===== src/rtl/alu_exec_unit.sv =====
// EX-stage ALU: registered single-cycle results/flags plus an optional iterative
// shift-add multiplier writing hi/lo (built only when ALU_MULT_EN is defined).
module alu_exec_unit #(
  parameter int WIDTH = 32
) (
  input  logic             clock,
  input  logic             reset,
  input  logic             in_valid,
  input  logic [3:0]       control,
  input  logic [WIDTH-1:0] a,
  input  logic [WIDTH-1:0] b,
  output logic             busy,
  output logic             done,
  output logic [WIDTH-1:0] result,
  output logic             zero,
  output logic             overflow,
  output logic [WIDTH-1:0] hi,
  output logic [WIDTH-1:0] lo,
  output logic             halt,
  output logic [1:0]       dbg_state
);

  typedef enum logic [1:0] {
    IDLE = 2'd0,
    MUL  = 2'd1,
    DONE = 2'd2
  } state_t;

  localparam int CW = $clog2(WIDTH);

  state_t           state;
  logic [WIDTH-1:0] sum;
  logic [WIDTH-1:0] diff;
  logic [WIDTH-1:0] alu_res;
  logic             alu_ovf;
  logic             is_break;
  logic             accept;

  // Handshake: a request is taken on a rising edge when in_valid is high while
  // the unit is idle (busy low) and not halted; anything else is dropped, never queued.
  assign accept    = in_valid && (state == IDLE) && !halt;
  assign is_break  = (control == 4'b1111);
  assign sum       = a + b;
  assign diff      = a - b;
  assign dbg_state = state;

  always_comb begin
    alu_res = '0;
    alu_ovf = 1'b0;
    case (control)
      4'b0000: alu_res = a & b;
      4'b0001: alu_res = a | b;
      4'b0010: begin
        alu_res = sum;
        alu_ovf = (a[WIDTH-1] == b[WIDTH-1]) && (sum[WIDTH-1] != a[WIDTH-1]);
      end
      4'b0011: alu_res = a ^ b;
      4'b0100: alu_res = sum;
      4'b0101: alu_res = diff;
      4'b0110: begin
        alu_res = diff;
        alu_ovf = (a[WIDTH-1] != b[WIDTH-1]) && (diff[WIDTH-1] != a[WIDTH-1]);
      end
      4'b0111: alu_res = {{(WIDTH-1){1'b0}}, ($signed(a) < $signed(b))};
      4'b1010: alu_res = b << (WIDTH/2);
      4'b1011: alu_res = {{(WIDTH-1){1'b0}}, (a < b)};
      4'b1100, 4'b1101: alu_res = sum;
      default: alu_res = '0;
    endcase
  end

`ifdef ALU_MULT_EN
  logic [WIDTH-1:0]   mcand;
  logic [2*WIDTH-1:0] prod;
  logic [CW-1:0]      cnt;
  logic               neg_prod;
  logic               is_mult;
  logic               signed_op;
  logic [WIDTH-1:0]   mag_a;
  logic [WIDTH-1:0]   mag_b;
  logic [WIDTH:0]     acc;

  assign is_mult   = (control == 4'b1000) || (control == 4'b1001);
  assign signed_op = (control == 4'b1000);
  // Negating the most-negative value wraps to itself, which is its correct unsigned magnitude.
  assign mag_a     = (signed_op && a[WIDTH-1]) ? -a : a;
  assign mag_b     = (signed_op && b[WIDTH-1]) ? -b : b;
  // Upper half accumulates the multiplicand; the multiplier shifts out of the low half.
  assign acc       = {1'b0, prod[2*WIDTH-1:WIDTH]} + (prod[0] ? {1'b0, mcand} : '0);
`else
  assign busy = 1'b0;
  assign hi   = '0;
  assign lo   = '0;
`endif

  always_ff @(posedge clock or posedge reset) begin
    if (reset) begin
      state    <= IDLE;
      done     <= 1'b0;
      result   <= '0;
      zero     <= 1'b1;
      overflow <= 1'b0;
      halt     <= 1'b0;
`ifdef ALU_MULT_EN
      busy     <= 1'b0;
      hi       <= '0;
      lo       <= '0;
      mcand    <= '0;
      prod     <= '0;
      cnt      <= '0;
      neg_prod <= 1'b0;
`endif
    end else begin
      done <= 1'b0;
      case (state)
        IDLE: begin
          if (accept) begin
            if (is_break) begin
              halt <= 1'b1;
              done <= 1'b1;
            end
`ifdef ALU_MULT_EN
            else if (is_mult) begin
              busy     <= 1'b1;
              state    <= MUL;
              mcand    <= mag_a;
              prod     <= {{WIDTH{1'b0}}, mag_b};
              cnt      <= '0;
              neg_prod <= signed_op && (a[WIDTH-1] ^ b[WIDTH-1]);
            end
`endif
            else begin
              result   <= alu_res;
              zero     <= (alu_res == '0);
              overflow <= alu_ovf;
              done     <= 1'b1;
            end
          end
        end
`ifdef ALU_MULT_EN
        MUL: begin
          prod <= {acc, prod[WIDTH-1:1]};
          cnt  <= cnt + 1'b1;
          if (cnt == CW'(WIDTH-1)) state <= DONE;
        end
        DONE: begin
          {hi, lo} <= neg_prod ? -prod : prod;
          done     <= 1'b1;
          busy     <= 1'b0;
          state    <= IDLE;
        end
`endif
        default: state <= IDLE;
      endcase
    end
  end

endmodule


===== config.mk =====
export PLATFORM = asap7
export DESIGN_NAME = alu_exec_unit
export DESIGN_NICKNAME = d
export VERILOG_FILES = /design/src/rtl/alu_exec_unit.sv
export SDC_FILE = /design/constraint.sdc
export NUM_CORES = 1
export LEC_CHECK = 0
export ABC_AREA = 1
export ABC_CLOCK_PERIOD_IN_PS = 810
export BUFFER_PORTS_ARGS = -buffer_cell BUFx2_ASAP7_75t_R
export CAP_MARGIN = 20
export CELL_PAD_IN_SITES_DETAIL_PLACEMENT = 1
export CELL_PAD_IN_SITES_GLOBAL_PLACEMENT = 2
export CORE_ASPECT_RATIO = 2
export CORE_MARGIN = 0.75
export CORE_UTILIZATION = 39
export CORNER = BC
export CTS_BUF_LIST = BUFx4_ASAP7_75t_R BUFx8_ASAP7_75t_R
export DETAILED_ROUTE_END_ITERATION = 10
export GPL_TIMING_DRIVEN = 1
export PLACE_DENSITY_LB_ADDON = 0.1
export SYNTH_ARGS = -nofsm -noshare
export SYNTH_HDL_FRONTEND = slang
export SYNTH_SLANG_ARGS = --single-unit

===== constraint.sdc =====
# times in ps, capacitances in fF
create_clock -name clock -period 810 [get_ports clock]
set_input_delay 40.5 -clock clock [delete_from_list [all_inputs] [get_ports clock]]
set_output_delay 40.5 -clock clock [all_outputs]
set_load 10 [all_outputs]

==> results of run 1 <==
[cells in the final DEF (no fill, tap or decap), drive strengths merged, types with 6 or more instances in the layout]
cell / instances
INV: 245
BUF: 114
OAI21: 148
AO221: 9
DFFASRHQN: 36
AND2: 51
AOI211: 6
XNOR2: 25
NAND2: 194
NOR2: 199
TIELO: 67
NOR3: 10
TIEHI: 36
MAJ: 6
AOI21: 166
XOR2: 40
OR2: 17
OA21: 21
AO22: 6
AO32: 14
AO21: 62
NAND3: 20
[power groups by stage]
stage	Clock, uW	Combinational, uW	Sequential, uW
after floorplan	0	405	105
after global placement	0	477	107
after detailed placement	0	479	107
after CTS	55.8	480	106
after global routing	57.6	497	107
final	55.3	480	106
[metrics by stage]
| stage | instance area, sq um | power [uW] | setup slack, ps | utilization, % |
|---|---|---|---|---|
| after floorplan | 148.8 | 510.0 | 447.0 | - |
| after global placement | 153.4 | 584.6 | 387.1 | 41.90 |
| after detailed placement | 153.4 | 586.4 | 384.4 | 41.90 |
| after CTS | 154.4 | 641.8 | 420.1 | 42.20 |
| after global routing | 154.7 | 661.5 | 405.5 | 42.27 |
| final | 154.7 | 640.9 | 416.8 | 42.27 |
[sequential cells by signal, indices dropped and copies added (netlist names)]
signal and flops:
overflow 1, halt 1, result 32, zero 1, done 1
[Yosys cell counts (10+ instances only)]
cell type	n
NOR2x2_ASAP7_75t_R	23
AOI21x1_ASAP7_75t_R	166
AO21x1_ASAP7_75t_R	62
XNOR2x2_ASAP7_75t_R	24
INVx1_ASAP7_75t_R	232
OA21x2_ASAP7_75t_R	21
BUFx3_ASAP7_75t_R	13
DFFASRHQNx1_ASAP7_75t_R	36
NAND2x1_ASAP7_75t_R	186
BUFx2_ASAP7_75t_R	82
XOR2x2_ASAP7_75t_R	38
AND2x2_ASAP7_75t_R	47
NAND3x1_ASAP7_75t_R	20
OAI21x1_ASAP7_75t_R	148
OR2x2_ASAP7_75t_R	16
NOR2x1_ASAP7_75t_R	176
NOR3x1_ASAP7_75t_R	10
AO32x1_ASAP7_75t_R	14
[routing by layer]
layer,global-route usage (%),share of wire [%],vias to the layer above
M7,0,0,-
M6,0,0,0
M5,4.335,4.7,0
M4,1.519,4.5,90
M3,36.72,60,478
M2,23.78,30,6742
M1,-,-,4535
[layout make-up]
cell class / count / area (sq um) / area share (%)
Multi-Input combinational cell: 1018 / 110.7 / 71.55
Timing Repair Buffer: 109 / 8.165 / 5.278
Inverter: 242 / 10.77 / 6.964
Clock buffer: 5 / 0.8748 / 0.5655
Tie cell: 103 / 4.505 / 2.912
Clock inverter: 3 / 0.2187 / 0.1414
Tap cell: 200 / 5.832 / 3.770
Sequential cell: 36 / 13.65 / 8.821
[worst min path at each step]
stage | start | end | slack, ps | cells past startpoint
detailed placement | result[5]$_DFFE_PP0P_ | result[5]$_DFFE_PP0P_ | 39 | 1
global placement | result[5]$_DFFE_PP0P_ | result[5]$_DFFE_PP0P_ | 38 | 1
floorplan | result[5]$_DFFE_PP0P_ | result[5]$_DFFE_PP0P_ | 37 | 1
global route | in_valid | halt$_DFFE_PP0P_ | 15 | 2
finish | in_valid | halt$_DFFE_PP0P_ | 14 | 2
CTS | in_valid | halt$_DFFE_PP0P_ | 15 | 2
[kinds of logic after synthesis]
kind of cell,synth area share [%]
flops,9.454
buf+inv,13.81
simple gates,33.23
xor+xnor,7.252
other cells,0.06060
fa+ha+maj,0.9696
compound gates,35.23
==> summary.md, run 1 <==
| Metric | Value |
|---|---|
| Status | `finished, final reports clean` |
| Maximum vdd drop | `1.943 mV` |
| Library cell appearing most often on the critical path | `INVx1_ASAP7_75t_R` |
| Fmax | `2544 MHz` |
| Grt ovf | `0` |
| Clock edge transition at the registers on the reported setup and hold paths | `between 10 and 15 ps` |
| Number of distinct library cells after synthesis | `45` |
| Worst setup path end | `zero$_DFFE_PP1P_` |
| Synth top area cells | `AOI21x1_ASAP7_75t_R, OAI21x1_ASAP7_75t_R, NAND2x1_ASAP7_75t_R, NOR2x1_ASAP7_75t_R, DFFASRHQNx1_ASAP7_75t_R` |
| Aggregate negative setup slack | `0 ps` |
| Width of the chip | `between 15 and 20 um` |
| Pwr dens | `around 4100 nW/um^2` |
| Critical path origin | `control[0]` |
| Max stage delay cell, worst path | `INVx1_ASAP7_75t_R` |
| CP Data Arrival Time | `423 ps` |
| FF-to-FF setup slack | `~560 ps` |
| GRT Overall Usage | `between 10% and 20%` |
| Combinational Power Share | `between 70% and 80%` |
| Vias after detailed routing | `11,850` |
| Final cell count without fillers | `~1,700` |
| Worst Clk Skew | `2.962 ps` |
| Path type of the worst min-delay path | `input port to flop` |
| Number of violations reported at the end of detailed-routing iteration 0 | `141` |
| Number of I/O pins | `~170` |
| Largest net degree at the start of global routing | `52` |
| Number of maximum-capacitance violations | `0` |
| Mapped Area | `around 140 sq um` |
| Clock period minus worst slack | `393.2 ps` |
| Final slew viol count | `0` |
| TritonCTS Buffers | `5` |
| Launch point of the worst reg-to-reg path | `halt$_DFFE_PP0P_` |
| Power share of the sequential group | `between 15 and 20%` |
| Data required, critical path | `around 840 ps` |
| Share of post-route cells with drive strength above 1 | `21.31%` |
| Type of element launching the critical path | `input port` |
| Initial cell density of the core | `between 30% and 40%` |
| Net switching fraction of the power | `between 50% and 60%` |
| Final hold violations | `0` |
| Number of antenna repair diodes | `0` |
| Ys async rst share | `100.0%` |
| Post-detailed-route via-to-cell ratio | `between 6 and 7` |
| Portion of synthesized cell area occupied by the leading cell type | `13.41%` |
| Power share of the clock group | `under 10%` |
| Clock net sink count | `36` |
| Input/output buffers | `106` |
| Count of final setup violators | `0` |
| M4 routed wirelength | `around 230 um` |
| Maximum fanout count along the critical path | `17` |
| Gate count of the mapped netlist | `1,407` |
| Final RePlAce weighted congestion | `around 0.66` |
| Floorplan core area | `~370 sq um` |
| Number of cell instances on the worst register-to-register path | `7` |
| Worst-case clock buffer depth | `2` |
| M3 wire length | `3.074 mm` |
| Library cell occupying the most area in the post-synthesis netlist | `AOI21x1_ASAP7_75t_R` |
| Largest delay contributor family on the critical path | `simple AND/OR/NAND/NOR gates` |
| Category of the most critical setup path | `input port to flop` |
| Part of the cycle the worst path needs | `a little under 50%` |
| Fill cell count | `between 2,000 and 3,000` |
| Total wire length | `slightly above 5 mm` |
| Wire length of the first global-routing pass | `roughly 7 mm` |
| Via count of the first global-routing pass | `between 10,000 and 15,000` |
| DP Wirelength | `approximately 4.5 mm` |
| Die extent in y | `roughly 29 um` |
| Max stage delay on crit path | `between 50 and 60 ps` |
| Total buffers and inverters traversed by the critical path | `5` |
| Sequential area share after synthesis | `a little under a tenth` |
| Worst-Skew Late Latency | `38 ps` |
| Total of flip-flops plus latches after synthesis | `36` |
| Ordered list of cells on the worst path | `BUFx2 -> INVx1 -> NAND2x1 -> INVx1 -> NAND2x1 -> INVx1 -> NOR2x2 -> INVx2 -> AND3x1 -> NOR2x1 -> NAND3x1 -> NOR3x1 -> NAND2x2 -> NOR3x1 -> NAND3x1 -> OAI21x1` |
| Final routed wire length divided by cell count | `~3 um` |
| Count of instances resized after the clock tree is built | `0` |
| Fin nets | `1,589` |
| Post-Route Hold Slack | `roughly 14 ps` |
| Number of nets still failing antenna checks after routing | `0` |
| Leakage | `just under 0.09 uW` |
| Clock tree from TritonCTS | `done` |
| R2r endpoint | `result[5]$_DFFE_PP0P_` |
| WP depth | `16` |
| Main synth FF type | `DFFASRHQNx1_ASAP7_75t_R` |
| Actual transition at the worst max-transition pin | `145.1 ps` |
| Post-synthesis average cell area | `a little over 0.1 sq um` |
| Synth-to-Final Area Change | `7.170%` |
| Placed cells | `1,707` |
| Depth of the CTS H-tree | `2` |
| Number of buffers added to fix hold violations after cts | `0` |
| Net switching power | `378.2 uW` |
| DRT M2 WL | `between 1.5 and 2 mm` |
| Cell-internal power | `262.6 uW` |
| Number of iterations in the first detailed-routing pass | `4` |
| Post-CTS repair timing setup buffer count | `0` |
| Number of cell rows | `100` |
| Rel. slew slack | `between 50 and 60%` |
| Number of DRC violations after detailed routing | `0` |
| Kind of capture point of the worst setup path | `flop` |
| Number of synthesis warnings | `1` |
| Die area | `433.6 sq um` |
| RSZ-0062 raised after global routing | `no` |
| Root Buffer | `BUFx8_ASAP7_75t_R` |
(Power assumes the default switching activity.)
==> run 2, diff against run 1 <==
--- a/config.mk
+++ b/config.mk
@@ -5,15 +5,15 @@
 export SDC_FILE = /design/constraint.sdc
 export NUM_CORES = 1
 export LEC_CHECK = 0
-export ABC_AREA = 1
-export ABC_CLOCK_PERIOD_IN_PS = 810
+export ABC_AREA = 0
+export ABC_CLOCK_PERIOD_IN_PS = 350
 export BUFFER_PORTS_ARGS = -buffer_cell BUFx2_ASAP7_75t_R
 export CAP_MARGIN = 20
 export CELL_PAD_IN_SITES_DETAIL_PLACEMENT = 1
 export CELL_PAD_IN_SITES_GLOBAL_PLACEMENT = 2
 export CORE_ASPECT_RATIO = 2
 export CORE_MARGIN = 0.75
-export CORE_UTILIZATION = 39
+export CORE_UTILIZATION = 33
 export CORNER = BC
 export CTS_BUF_LIST = BUFx4_ASAP7_75t_R BUFx8_ASAP7_75t_R
 export DETAILED_ROUTE_END_ITERATION = 10
==> constraint.sdc (replaced) <==
# times in ps, capacitances in fF
create_clock -name clock -period 350 [get_ports clock]
set_input_delay 17.5 -clock clock [delete_from_list [all_inputs] [get_ports clock]]
set_output_delay 17.5 -clock clock [all_outputs]
set_load 10 [all_outputs]
==> run 2 against run 1 <==
  * Total power grew to 2.6 times the previous value
  * Register-to-register slack worse by 490 ps
  * Sequential power grew to 2.7 times the previous value
  * Core utilization is 2.9 points lower
  * Combinational power grew to 2.5 times the previous value
  * Synthesized area is 14% lower
  * Critical path depth is 2 higher
  * Via count is 6.3% lower
  * Worst hold slack worse by 8.2 ps
  * Cell area is 4.9% lower
  * Die area is 1.9% higher
  * Non-clock buffer count is 155 higher
==> summary.md, run 2 <==
| Metric | Value |
|---|---|
| Number of flip-flops in the largest register | `32 (unchanged)` |
| Post-Place Setup Slack | `-6.635 ps (was 384.4 ps)` |
| Status | `finished, final reports clean (unchanged)` |
| Ordered list of cells on the worst path | `BUFx2 -> INVx1 -> OA21x2 -> OA222x2 -> AO21x2 -> AOI221x1 -> AO22x2 -> OAI21x1 -> AOI221x1 -> FAx1 -> INVx1 -> AND5x1 -> AO21x1 -> INVx1 -> OA211x2 -> AND4x1 -> AND5x1 -> AO22x2 (was BUFx2 -> INVx1 -> NAND2x1 -> INVx1 -> NAND2x1 -> INVx1 -> NOR2x2 -> INVx2 -> AND3x1 -> NOR2x1 -> NAND3x1 -> NOR3x1 -> NAND2x2 -> NOR3x1 -> NAND3x1 -> OAI21x1)` |
| Ys async rst share | `100.0% (unchanged)` |
| Main synth FF type | `DFFASRHQNx1_ASAP7_75t_R (unchanged)` |
| Number of buffers added to fix hold violations after cts | `1 (was 0)` |
| Library cell occupying the most area in the post-synthesis netlist | `DFFASRHQNx1_ASAP7_75t_R (was AOI21x1_ASAP7_75t_R)` |
| Post-route standard cell area excluding fillers | `147.2 sq um (was 154.7 sq um)` |
| Launch point of the worst hold path | `in_valid (unchanged)` |
| Category of the most critical setup path | `input port to flop (unchanged)` |
| Maximum vdd drop | `3.795 mV (was 1.943 mV)` |
| Via count of the first global-routing pass | `10,690 (was 11,370)` |
| End of the worst hold path | `halt$_DFFE_PP0P_ (unchanged)` |
| Number of synthesis warnings | `1 (unchanged)` |
| Depth of the CTS H-tree | `2 (unchanged)` |
| Rel. slew slack | `56.79% (was 54.66%)` |
| Launch point of the worst reg-to-reg path | `halt$_DFFE_PP0P_ (unchanged)` |
| Die extent in y | `28.99 um (was 28.71 um)` |
| Number of antenna repair diodes | `0 (unchanged)` |
| Clock edge transition at the registers on the reported setup and hold paths | `12 ps (was 14 ps)` |
| Fin nets | `1,417 (was 1,589)` |
| Final hold violations | `0 (unchanged)` |
| Worst Clk Skew | `1.875 ps (was 2.962 ps)` |
| Top register by number of flip-flops | `result (unchanged)` |
| Floorplan core area | `374.0 sq um (was 366.0 sq um)` |
| CP Data Arrival Time | `341 ps (was 423 ps)` |
| Largest net degree at the start of global routing | `24 (was 52)` |
| Core utilization of the finished layout | `39.35% (was 42.27%)` |
| Number of iterations in the first detailed-routing pass | `4 (unchanged)` |
| Final slew viol count | `0 (unchanged)` |
| Type of element launching the critical path | `input port (unchanged)` |
| Max stage delay on crit path | `29 ps (was 57 ps)` |
| Hold depth | `3 (was 2)` |
| Most common cell after layout, fill and taps aside | `BUFx3_ASAP7_75t_R (was INVx1_ASAP7_75t_R)` |
| Part of the cycle the worst path needs | `about nine tenths` |
| Count of final setup violators | `0 (unchanged)` |
| Path type of the worst min-delay path | `input port to flop (unchanged)` |
| Placed cells | `1,537 (was 1,707)` |
| Clock period minus worst slack | `318.2 ps` |
| Number of nets still failing antenna checks after routing | `0 (unchanged)` |
| Total of flip-flops plus latches after synthesis | `36 (unchanged)` |
| Most frequent cells in the layout | `BUFx3_ASAP7_75t_R, BUFx2_ASAP7_75t_R, INVx1_ASAP7_75t_R (was INVx1_ASAP7_75t_R, NAND2x1_ASAP7_75t_R, NOR2x1_ASAP7_75t_R)` |
| Post-synthesis average cell area | `0.1129 sq um (was 0.1026 sq um)` |
| DP Wirelength | `4.052 mm (was 4.548 mm)` |
| Initial cell density of the core | `33.34% (was 39.45%)` |
| Number of distinct library cells after synthesis | `53 (was 45)` |
| R2r endpoint | `zero$_DFFE_PP1P_ (was result[5]$_DFFE_PP0P_)` |
| Clock net sink count | `36 (unchanged)` |
| TritonCTS Buffers | `5 (unchanged)` |
| Root Buffer | `BUFx8_ASAP7_75t_R (unchanged)` |
| Worst-case clock buffer depth | `2 (unchanged)` |
| Input/output buffers | `106 (unchanged)` |
| GRT Overall Usage | `12.26% (was 14.06%)` |
| Final RePlAce weighted congestion | `0.6152 (was 0.6611)` |
| Number of cell rows | `101 (was 100)` |
| Most numerous cell types in the synthesized netlist | `BUFx2_ASAP7_75t_R, INVx1_ASAP7_75t_R, AO21x1_ASAP7_75t_R, AND2x2_ASAP7_75t_R, OA21x2_ASAP7_75t_R (was INVx1_ASAP7_75t_R, NAND2x1_ASAP7_75t_R, NOR2x1_ASAP7_75t_R, AOI21x1_ASAP7_75t_R, OAI21x1_ASAP7_75t_R)` |
| Final cell count without fillers | `1,546 (was 1,716)` |
| Kind of capture point of the worst setup path | `flop (unchanged)` |
| Synth top area cells | `DFFASRHQNx1_ASAP7_75t_R, XNOR2x2_ASAP7_75t_R, MAJx2_ASAP7_75t_R, AO21x1_ASAP7_75t_R, AND2x2_ASAP7_75t_R (was AOI21x1_ASAP7_75t_R, OAI21x1_ASAP7_75t_R, NAND2x1_ASAP7_75t_R, NOR2x1_ASAP7_75t_R, DFFASRHQNx1_ASAP7_75t_R)` |
| Post-Route Hold Slack | `6.283 ps (was 14.46 ps)` |
| Fmax | `~3100 MHz` |
| Library cell with the highest instance count after synthesis | `BUFx2_ASAP7_75t_R (was INVx1_ASAP7_75t_R)` |
| Die area | `442.0 sq um (was 433.6 sq um)` |
| Width of the chip | `15.25 um (was 15.10 um)` |
| RSZ-0062 raised after global routing | `no (unchanged)` |
| Post-layout worst setup margin | `31.83 ps (was 416.8 ps)` |
| Max stage delay cell, worst path | `AND5x1_ASAP7_75t_R (was INVx1_ASAP7_75t_R)` |
| Share of post-route cells with drive strength above 1 | `49.11% (was 21.31%)` |
| Maximum fanout count along the critical path | `3 (was 17)` |
| Clock tree from TritonCTS | `done (unchanged)` |
| Number of DRC violations after detailed routing | `0 (unchanged)` |
| Number of maximum-capacitance violations | `0 (unchanged)` |
| FF-to-FF setup slack | `72 ps (was 561 ps)` |
| Actual transition at the worst max-transition pin | `138.3 ps (was 145.1 ps)` |
| Gate count of the mapped netlist | `1,105 (was 1,407)` |
| Number of violations reported at the end of detailed-routing iteration 0 | `178 (was 141)` |
| Area after DPL | `146.0 sq um (was 153.4 sq um)` |
| Data required, critical path | `372 ps (was 840 ps)` |
| Number of I/O pins | `174 (unchanged)` |
| Portion of synthesized cell area occupied by the leading cell type | `10.94% (was 13.41%)` |
| Vias after detailed routing | `11,090 (was 11,850)` |
| Synth-to-Final Area Change | `18.02% (was 7.170%)` |
| Grt ovf | `0 (unchanged)` |
| Mapped Area | `124.7 sq um (was 144.4 sq um)` |
| Worst-Skew Late Latency | `37 ps (was 38 ps)` |
| Post-detailed-route via-to-cell ratio | `7.175 (was 6.903)` |
| Pwr dens | `11,120 nW/um^2 (was 4142 nW/um^2)` |
| Count of instances resized after the clock tree is built | `0 (unchanged)` |
| Wire length of the first global-routing pass | `6.417 mm (was 7.129 mm)` |
| Total wire length | `4.553 mm (was 5.097 mm)` |
| Sequential area share after synthesis | `10.94% (was 9.454%)` |
| Leakage | `0.09452 uW (was 0.08657 uW)` |
| Post-CTS repair timing setup buffer count | `0 (unchanged)` |
| Library cell appearing most often on the critical path | `INVx1_ASAP7_75t_R (unchanged)` |
| Number of cell instances on the worst register-to-register path | `10 (was 7)` |
| Final routed wire length divided by cell count | `2.945 um (was 2.970 um)` |
run 2: changes by cell type in the layout (fill, tap and decap cells not counted), sizes merged, moves of 28 or more:
| cell | delta |
|---|---|
| AND2 | +35 |
| AND3 | +37 |
| AND4 | +31 |
| AO21 | +35 |
| AOI21 | -145 |
| BUF | +156 |
| INV | -141 |
| MAJ | +57 |
| NAND2 | -138 |
| NOR2 | -159 |
| OA21 | +47 |
| OAI21 | -128 |
| OR3 | +28 |
| XNOR2 | +38 |
run 2: final cells by class:
| class | instances | area [sq um] |
|---|---|---|
| tap | 202 | 5.890 |
| clock inverter | 2 | 0.1312 |
| inverter | 102 | 4.505 |
| fill | 2590 | 226.9 |
| sequential | 36 | 13.65 |
| clock buffer | 6 | 0.9769 |
| tie | 103 | 4.505 |
| timing repair buffer | 264 | 22.23 |
| multi-input combinational | 831 | 95.29 |
run 2: logic make-up after synthesis:
group / synth area share, %
AOI/OAI and AO/OA: 32.09
xor gates and xnor gates: 12.06
DFF: 10.94
adders and majority gates: 7.119
buffers and inverters: 12.59
other: 0.07014
and+or+nand+nor: 25.12
run 2: worst max-delay path by stage:
stage	depth (start not counted)	from	slack, ps	end
2_1_floorplan	17	a[11]	-2	zero$_DFFE_PP1P_
3_3_place_gp	18	b[0]	-3	zero$_DFFE_PP1P_
3_5_place_dp	18	b[0]	-7	zero$_DFFE_PP1P_
4_1_cts	18	b[0]	30	zero$_DFFE_PP1P_
5_1_grt	18	b[0]	21	zero$_DFFE_PP1P_
6_report	18	b[0]	32	zero$_DFFE_PP1P_
run 2: critical path, delay by kind of cell:
family	cells	cell delay [ps]
AND/OR/NAND/NOR	3	67
adder cells (fa/ha/maj)	1	23
AO/OA/AOI/OAI	10	192
buffers and inverters	4	37
run 2: metrics by stage:
step	power, uW	setup TNS [ps]
3_5_place_dp	1515	-6.635
4_1_cts	1643	0
5_1_grt	1686	0
3_3_place_gp	1510	-3.248
6_report	1637	0
2_1_floorplan	1263	-2.039
run 2: per-layer routing:
| metal | wire length (um) | global-route usage [%] | share of wire, % |
|---|---|---|---|
| M7 | 0 | 0 | 0 |
| M6 | 0 | 0 | 0 |
| M5 | 166 | 3.002 | 3.6 |
| M4 | 224 | 1.497 | 4.9 |
| M3 | 2790 | 32.60 | 61 |
| M2 | 1372 | 20.60 | 30 |
run 2: power breakdown:
group          switching [uW]  internal [uW]  total (uW)
logic                     743            480        1220
registers                27.4            258         286
clock network            55.3           73.6         129
==> run 3, diff against run 2 <==
--- a/config.mk
+++ b/config.mk
@@ -19,6 +19,7 @@
 export DETAILED_ROUTE_END_ITERATION = 10
 export GPL_TIMING_DRIVEN = 1
 export PLACE_DENSITY_LB_ADDON = 0.1
+export RECOVER_POWER = 25
 export SYNTH_ARGS = -nofsm -noshare
 export SYNTH_HDL_FRONTEND = slang
 export SYNTH_SLANG_ARGS = --single-unit
==> run 3 against run 2 <==
  * Fmax is the same
  * Register-to-register slack about the same
  * Sequential power barely moved
  * Flip-flop and latch count stayed put
  * Clock power barely moved
  * Cell count stayed put
  * Critical path type unchanged
  * Largest power group unchanged
  * Highest routed layer unchanged
==> summary.md, run 3 (synthesis gave the netlist of run 2 again) <==
| Metric | Value |
|---|---|
| Status | `finished, final reports clean (unchanged)` |
| Most common cell after layout, fill and taps aside | `BUFx3_ASAP7_75t_R (unchanged)` |
| Number of violations reported at the end of detailed-routing iteration 0 | `178 (unchanged)` |
| Share of post-route cells with drive strength above 1 | `49.11% (unchanged)` |
| Number of maximum-capacitance violations | `0 (unchanged)` |
| Pwr dens | `11,120 nW/um^2 (about the same)` |
| Input/output buffers | `106 (unchanged)` |
| Largest net degree at the start of global routing | `24 (unchanged)` |
| Final RePlAce weighted congestion | `0.6152 (unchanged)` |
| Number of nets still failing antenna checks after routing | `0 (unchanged)` |
| Number of buffers added to fix hold violations after cts | `1 (unchanged)` |
| Maximum vdd drop | `3.795 mV (about the same)` |
| Worst-case clock buffer depth | `2 (unchanged)` |
| Top register by number of flip-flops | `result (unchanged)` |
| Number of iterations in the first detailed-routing pass | `4 (unchanged)` |
| Number of flip-flops in the largest register | `32 (unchanged)` |
| Fmax | `3143 MHz (unchanged)` |
| Fin nets | `1,417 (unchanged)` |
| Maximum fanout count along the critical path | `3 (unchanged)` |
| Number of antenna repair diodes | `0 (unchanged)` |
| Part of the cycle the worst path needs | `90.91% (unchanged)` |
| Most frequent cells in the layout | `BUFx3_ASAP7_75t_R, BUFx2_ASAP7_75t_R, INVx1_ASAP7_75t_R (unchanged)` |
| Die area | `442.0 sq um (unchanged)` |
| Actual transition at the worst max-transition pin | `137.5 ps (was 138.3 ps)` |
| Data required, critical path | `372 ps (about the same)` |
| Post-detailed-route via-to-cell ratio | `7.175 (unchanged)` |
| CP Data Arrival Time | `341 ps (about the same)` |
| GRT Overall Usage | `12.26% (unchanged)` |
| Clock tree from TritonCTS | `done (unchanged)` |
| Post-CTS repair timing setup buffer count | `0 (unchanged)` |
| Rel. slew slack | `57.02% (was 56.79%)` |
| Width of the chip | `15.25 um (unchanged)` |
| Path type of the worst min-delay path | `input port to flop (unchanged)` |
| Area after DPL | `146.0 sq um (unchanged)` |
| TritonCTS Buffers | `5 (unchanged)` |
| Initial cell density of the core | `33.34% (unchanged)` |
| FF-to-FF setup slack | `72 ps (about the same)` |
| Clock period minus worst slack | `318.2 ps (unchanged)` |
| DP Wirelength | `4.052 mm (unchanged)` |
| Final slew viol count | `0 (unchanged)` |
| Category of the most critical setup path | `input port to flop (unchanged)` |
| Worst-Skew Late Latency | `37 ps (about the same)` |
| Root Buffer | `BUFx8_ASAP7_75t_R (unchanged)` |
| Number of I/O pins | `174 (unchanged)` |
| Type of element launching the critical path | `input port (unchanged)` |
| Count of final setup violators | `0 (unchanged)` |
| RSZ-0062 raised after global routing | `no (unchanged)` |
| Total wire length | `4.553 mm (unchanged)` |
| Via count of the first global-routing pass | `10,690 (unchanged)` |
| Count of instances resized after the clock tree is built | `0 (unchanged)` |
| Number of cell rows | `101 (unchanged)` |
| Depth of the CTS H-tree | `2 (unchanged)` |
| Post-route standard cell area excluding fillers | `147.2 sq um (about the same)` |
| Wire length of the first global-routing pass | `6.417 mm (unchanged)` |
| Clock net sink count | `36 (unchanged)` |
| Floorplan core area | `374.0 sq um (unchanged)` |
| Die extent in y | `28.99 um (unchanged)` |
| Final hold violations | `0 (unchanged)` |
| Vias after detailed routing | `11,090 (unchanged)` |
| Number of DRC violations after detailed routing | `0 (unchanged)` |
| Worst Clk Skew | `1.875 ps (unchanged)` |
| Aggregate negative setup slack | `0 ps (unchanged)` |
| Clock edge transition at the registers on the reported setup and hold paths | `12 ps (about the same)` |
| Kind of capture point of the worst setup path | `flop (unchanged)` |
| Final routed wire length divided by cell count | `2.945 um (unchanged)` |
| Synth-to-Final Area Change | `18.00% (was 18.02%)` |
| Leakage | `0.09450 uW (was 0.09452 uW)` |
| Grt ovf | `0 (unchanged)` |
==> run 3: worst max-delay path, stage by stage <==
cell and delay (ps):
BUFx2_ASAP7_75t_R 13, INVx1_ASAP7_75t_R 11, OA21x2_ASAP7_75t_R 18, OA222x2_ASAP7_75t_R 27
AO21x2_ASAP7_75t_R 19, AOI221x1_ASAP7_75t_R 15, AO22x2_ASAP7_75t_R 27, OAI21x1_ASAP7_75t_R 10
AOI221x1_ASAP7_75t_R 22, FAx1_ASAP7_75t_R 23, INVx1_ASAP7_75t_R 8, AND5x1_ASAP7_75t_R 16
AO21x1_ASAP7_75t_R 16, INVx1_ASAP7_75t_R 5, OA211x2_ASAP7_75t_R 20, AND4x1_ASAP7_75t_R 22
AND5x1_ASAP7_75t_R 29, AO22x2_ASAP7_75t_R 16
==> run 3: path summary, 6_finish.rpt <==
kind	start	end	cells past startpoint
worst max-delay path	b[0]	zero$_DFFE_PP1P_	18
max in group asynchronous	reset	result[26]$_DFFE_PP0P_	3
worst min-delay path	in_valid	halt$_DFFE_PP0P_	3
min in group asynchronous	reset	result[10]$_DFFE_PP0P_	2
worst min register to register	result[27]$_DFFE_PP0P_	result[27]$_DFFE_PP0P_	1
worst max register to register	halt$_DFFE_PP0P_	zero$_DFFE_PP1P_	10
==> run 3: power breakdown <==
part	internal [uW]	leakage, uW	switching (uW)
clock network	73.6	0.000919	55.3
logic	480	0.0893	743
registers	258	0.00430	27.4
==> run 3: layer usage <==
| layer | global-route usage [%] | up-vias | wire (um) |
|---|---|---|---|
| M1 | - | 4205 | - |
| M2 | 20.60 | 6267 | 1372 |
| M3 | 32.60 | 514 | 2790 |
| M4 | 1.497 | 107 | 224 |
| M5 | 3.002 | 0 | 166 |
| M6 | 0 | 0 | 0 |
| M7 | 0 | - | 0 |
==> run 3: layout make-up <==
| type | instances | area [sq um] |
|---|---|---|
| Clock buffer | 6 | 0.9769 |
| Clock inverter | 2 | 0.1312 |
| Fill cell | 2591 | 226.9 |
| Inverter | 102 | 4.505 |
| Multi-Input combinational cell | 831 | 95.29 |
| Sequential cell | 36 | 13.65 |
| Tap cell | 202 | 5.890 |
| Tie cell | 103 | 4.505 |
| Timing Repair Buffer | 264 | 22.22 |
==> run 3: metrics by stage <==
step / worst slack (ps) / total power (uW) / instances / hold WS, ps / utilization [%]
after floorplan: -2.039 / 1263 / 1206 / 20.46 / -
after global placement: -3.248 / 1510 / 1537 / 33.69 / 39.03
final: 31.83 / 1637 / 1546 / 6.283 / 39.35
after global routing: 20.81 / 1686 / 1546 / 5.725 / 39.35
after CTS: 30.45 / 1643 / 1546 / 5.520 / 39.35
after detailed placement: -6.635 / 1515 / 1537 / 33.68 / 39.03
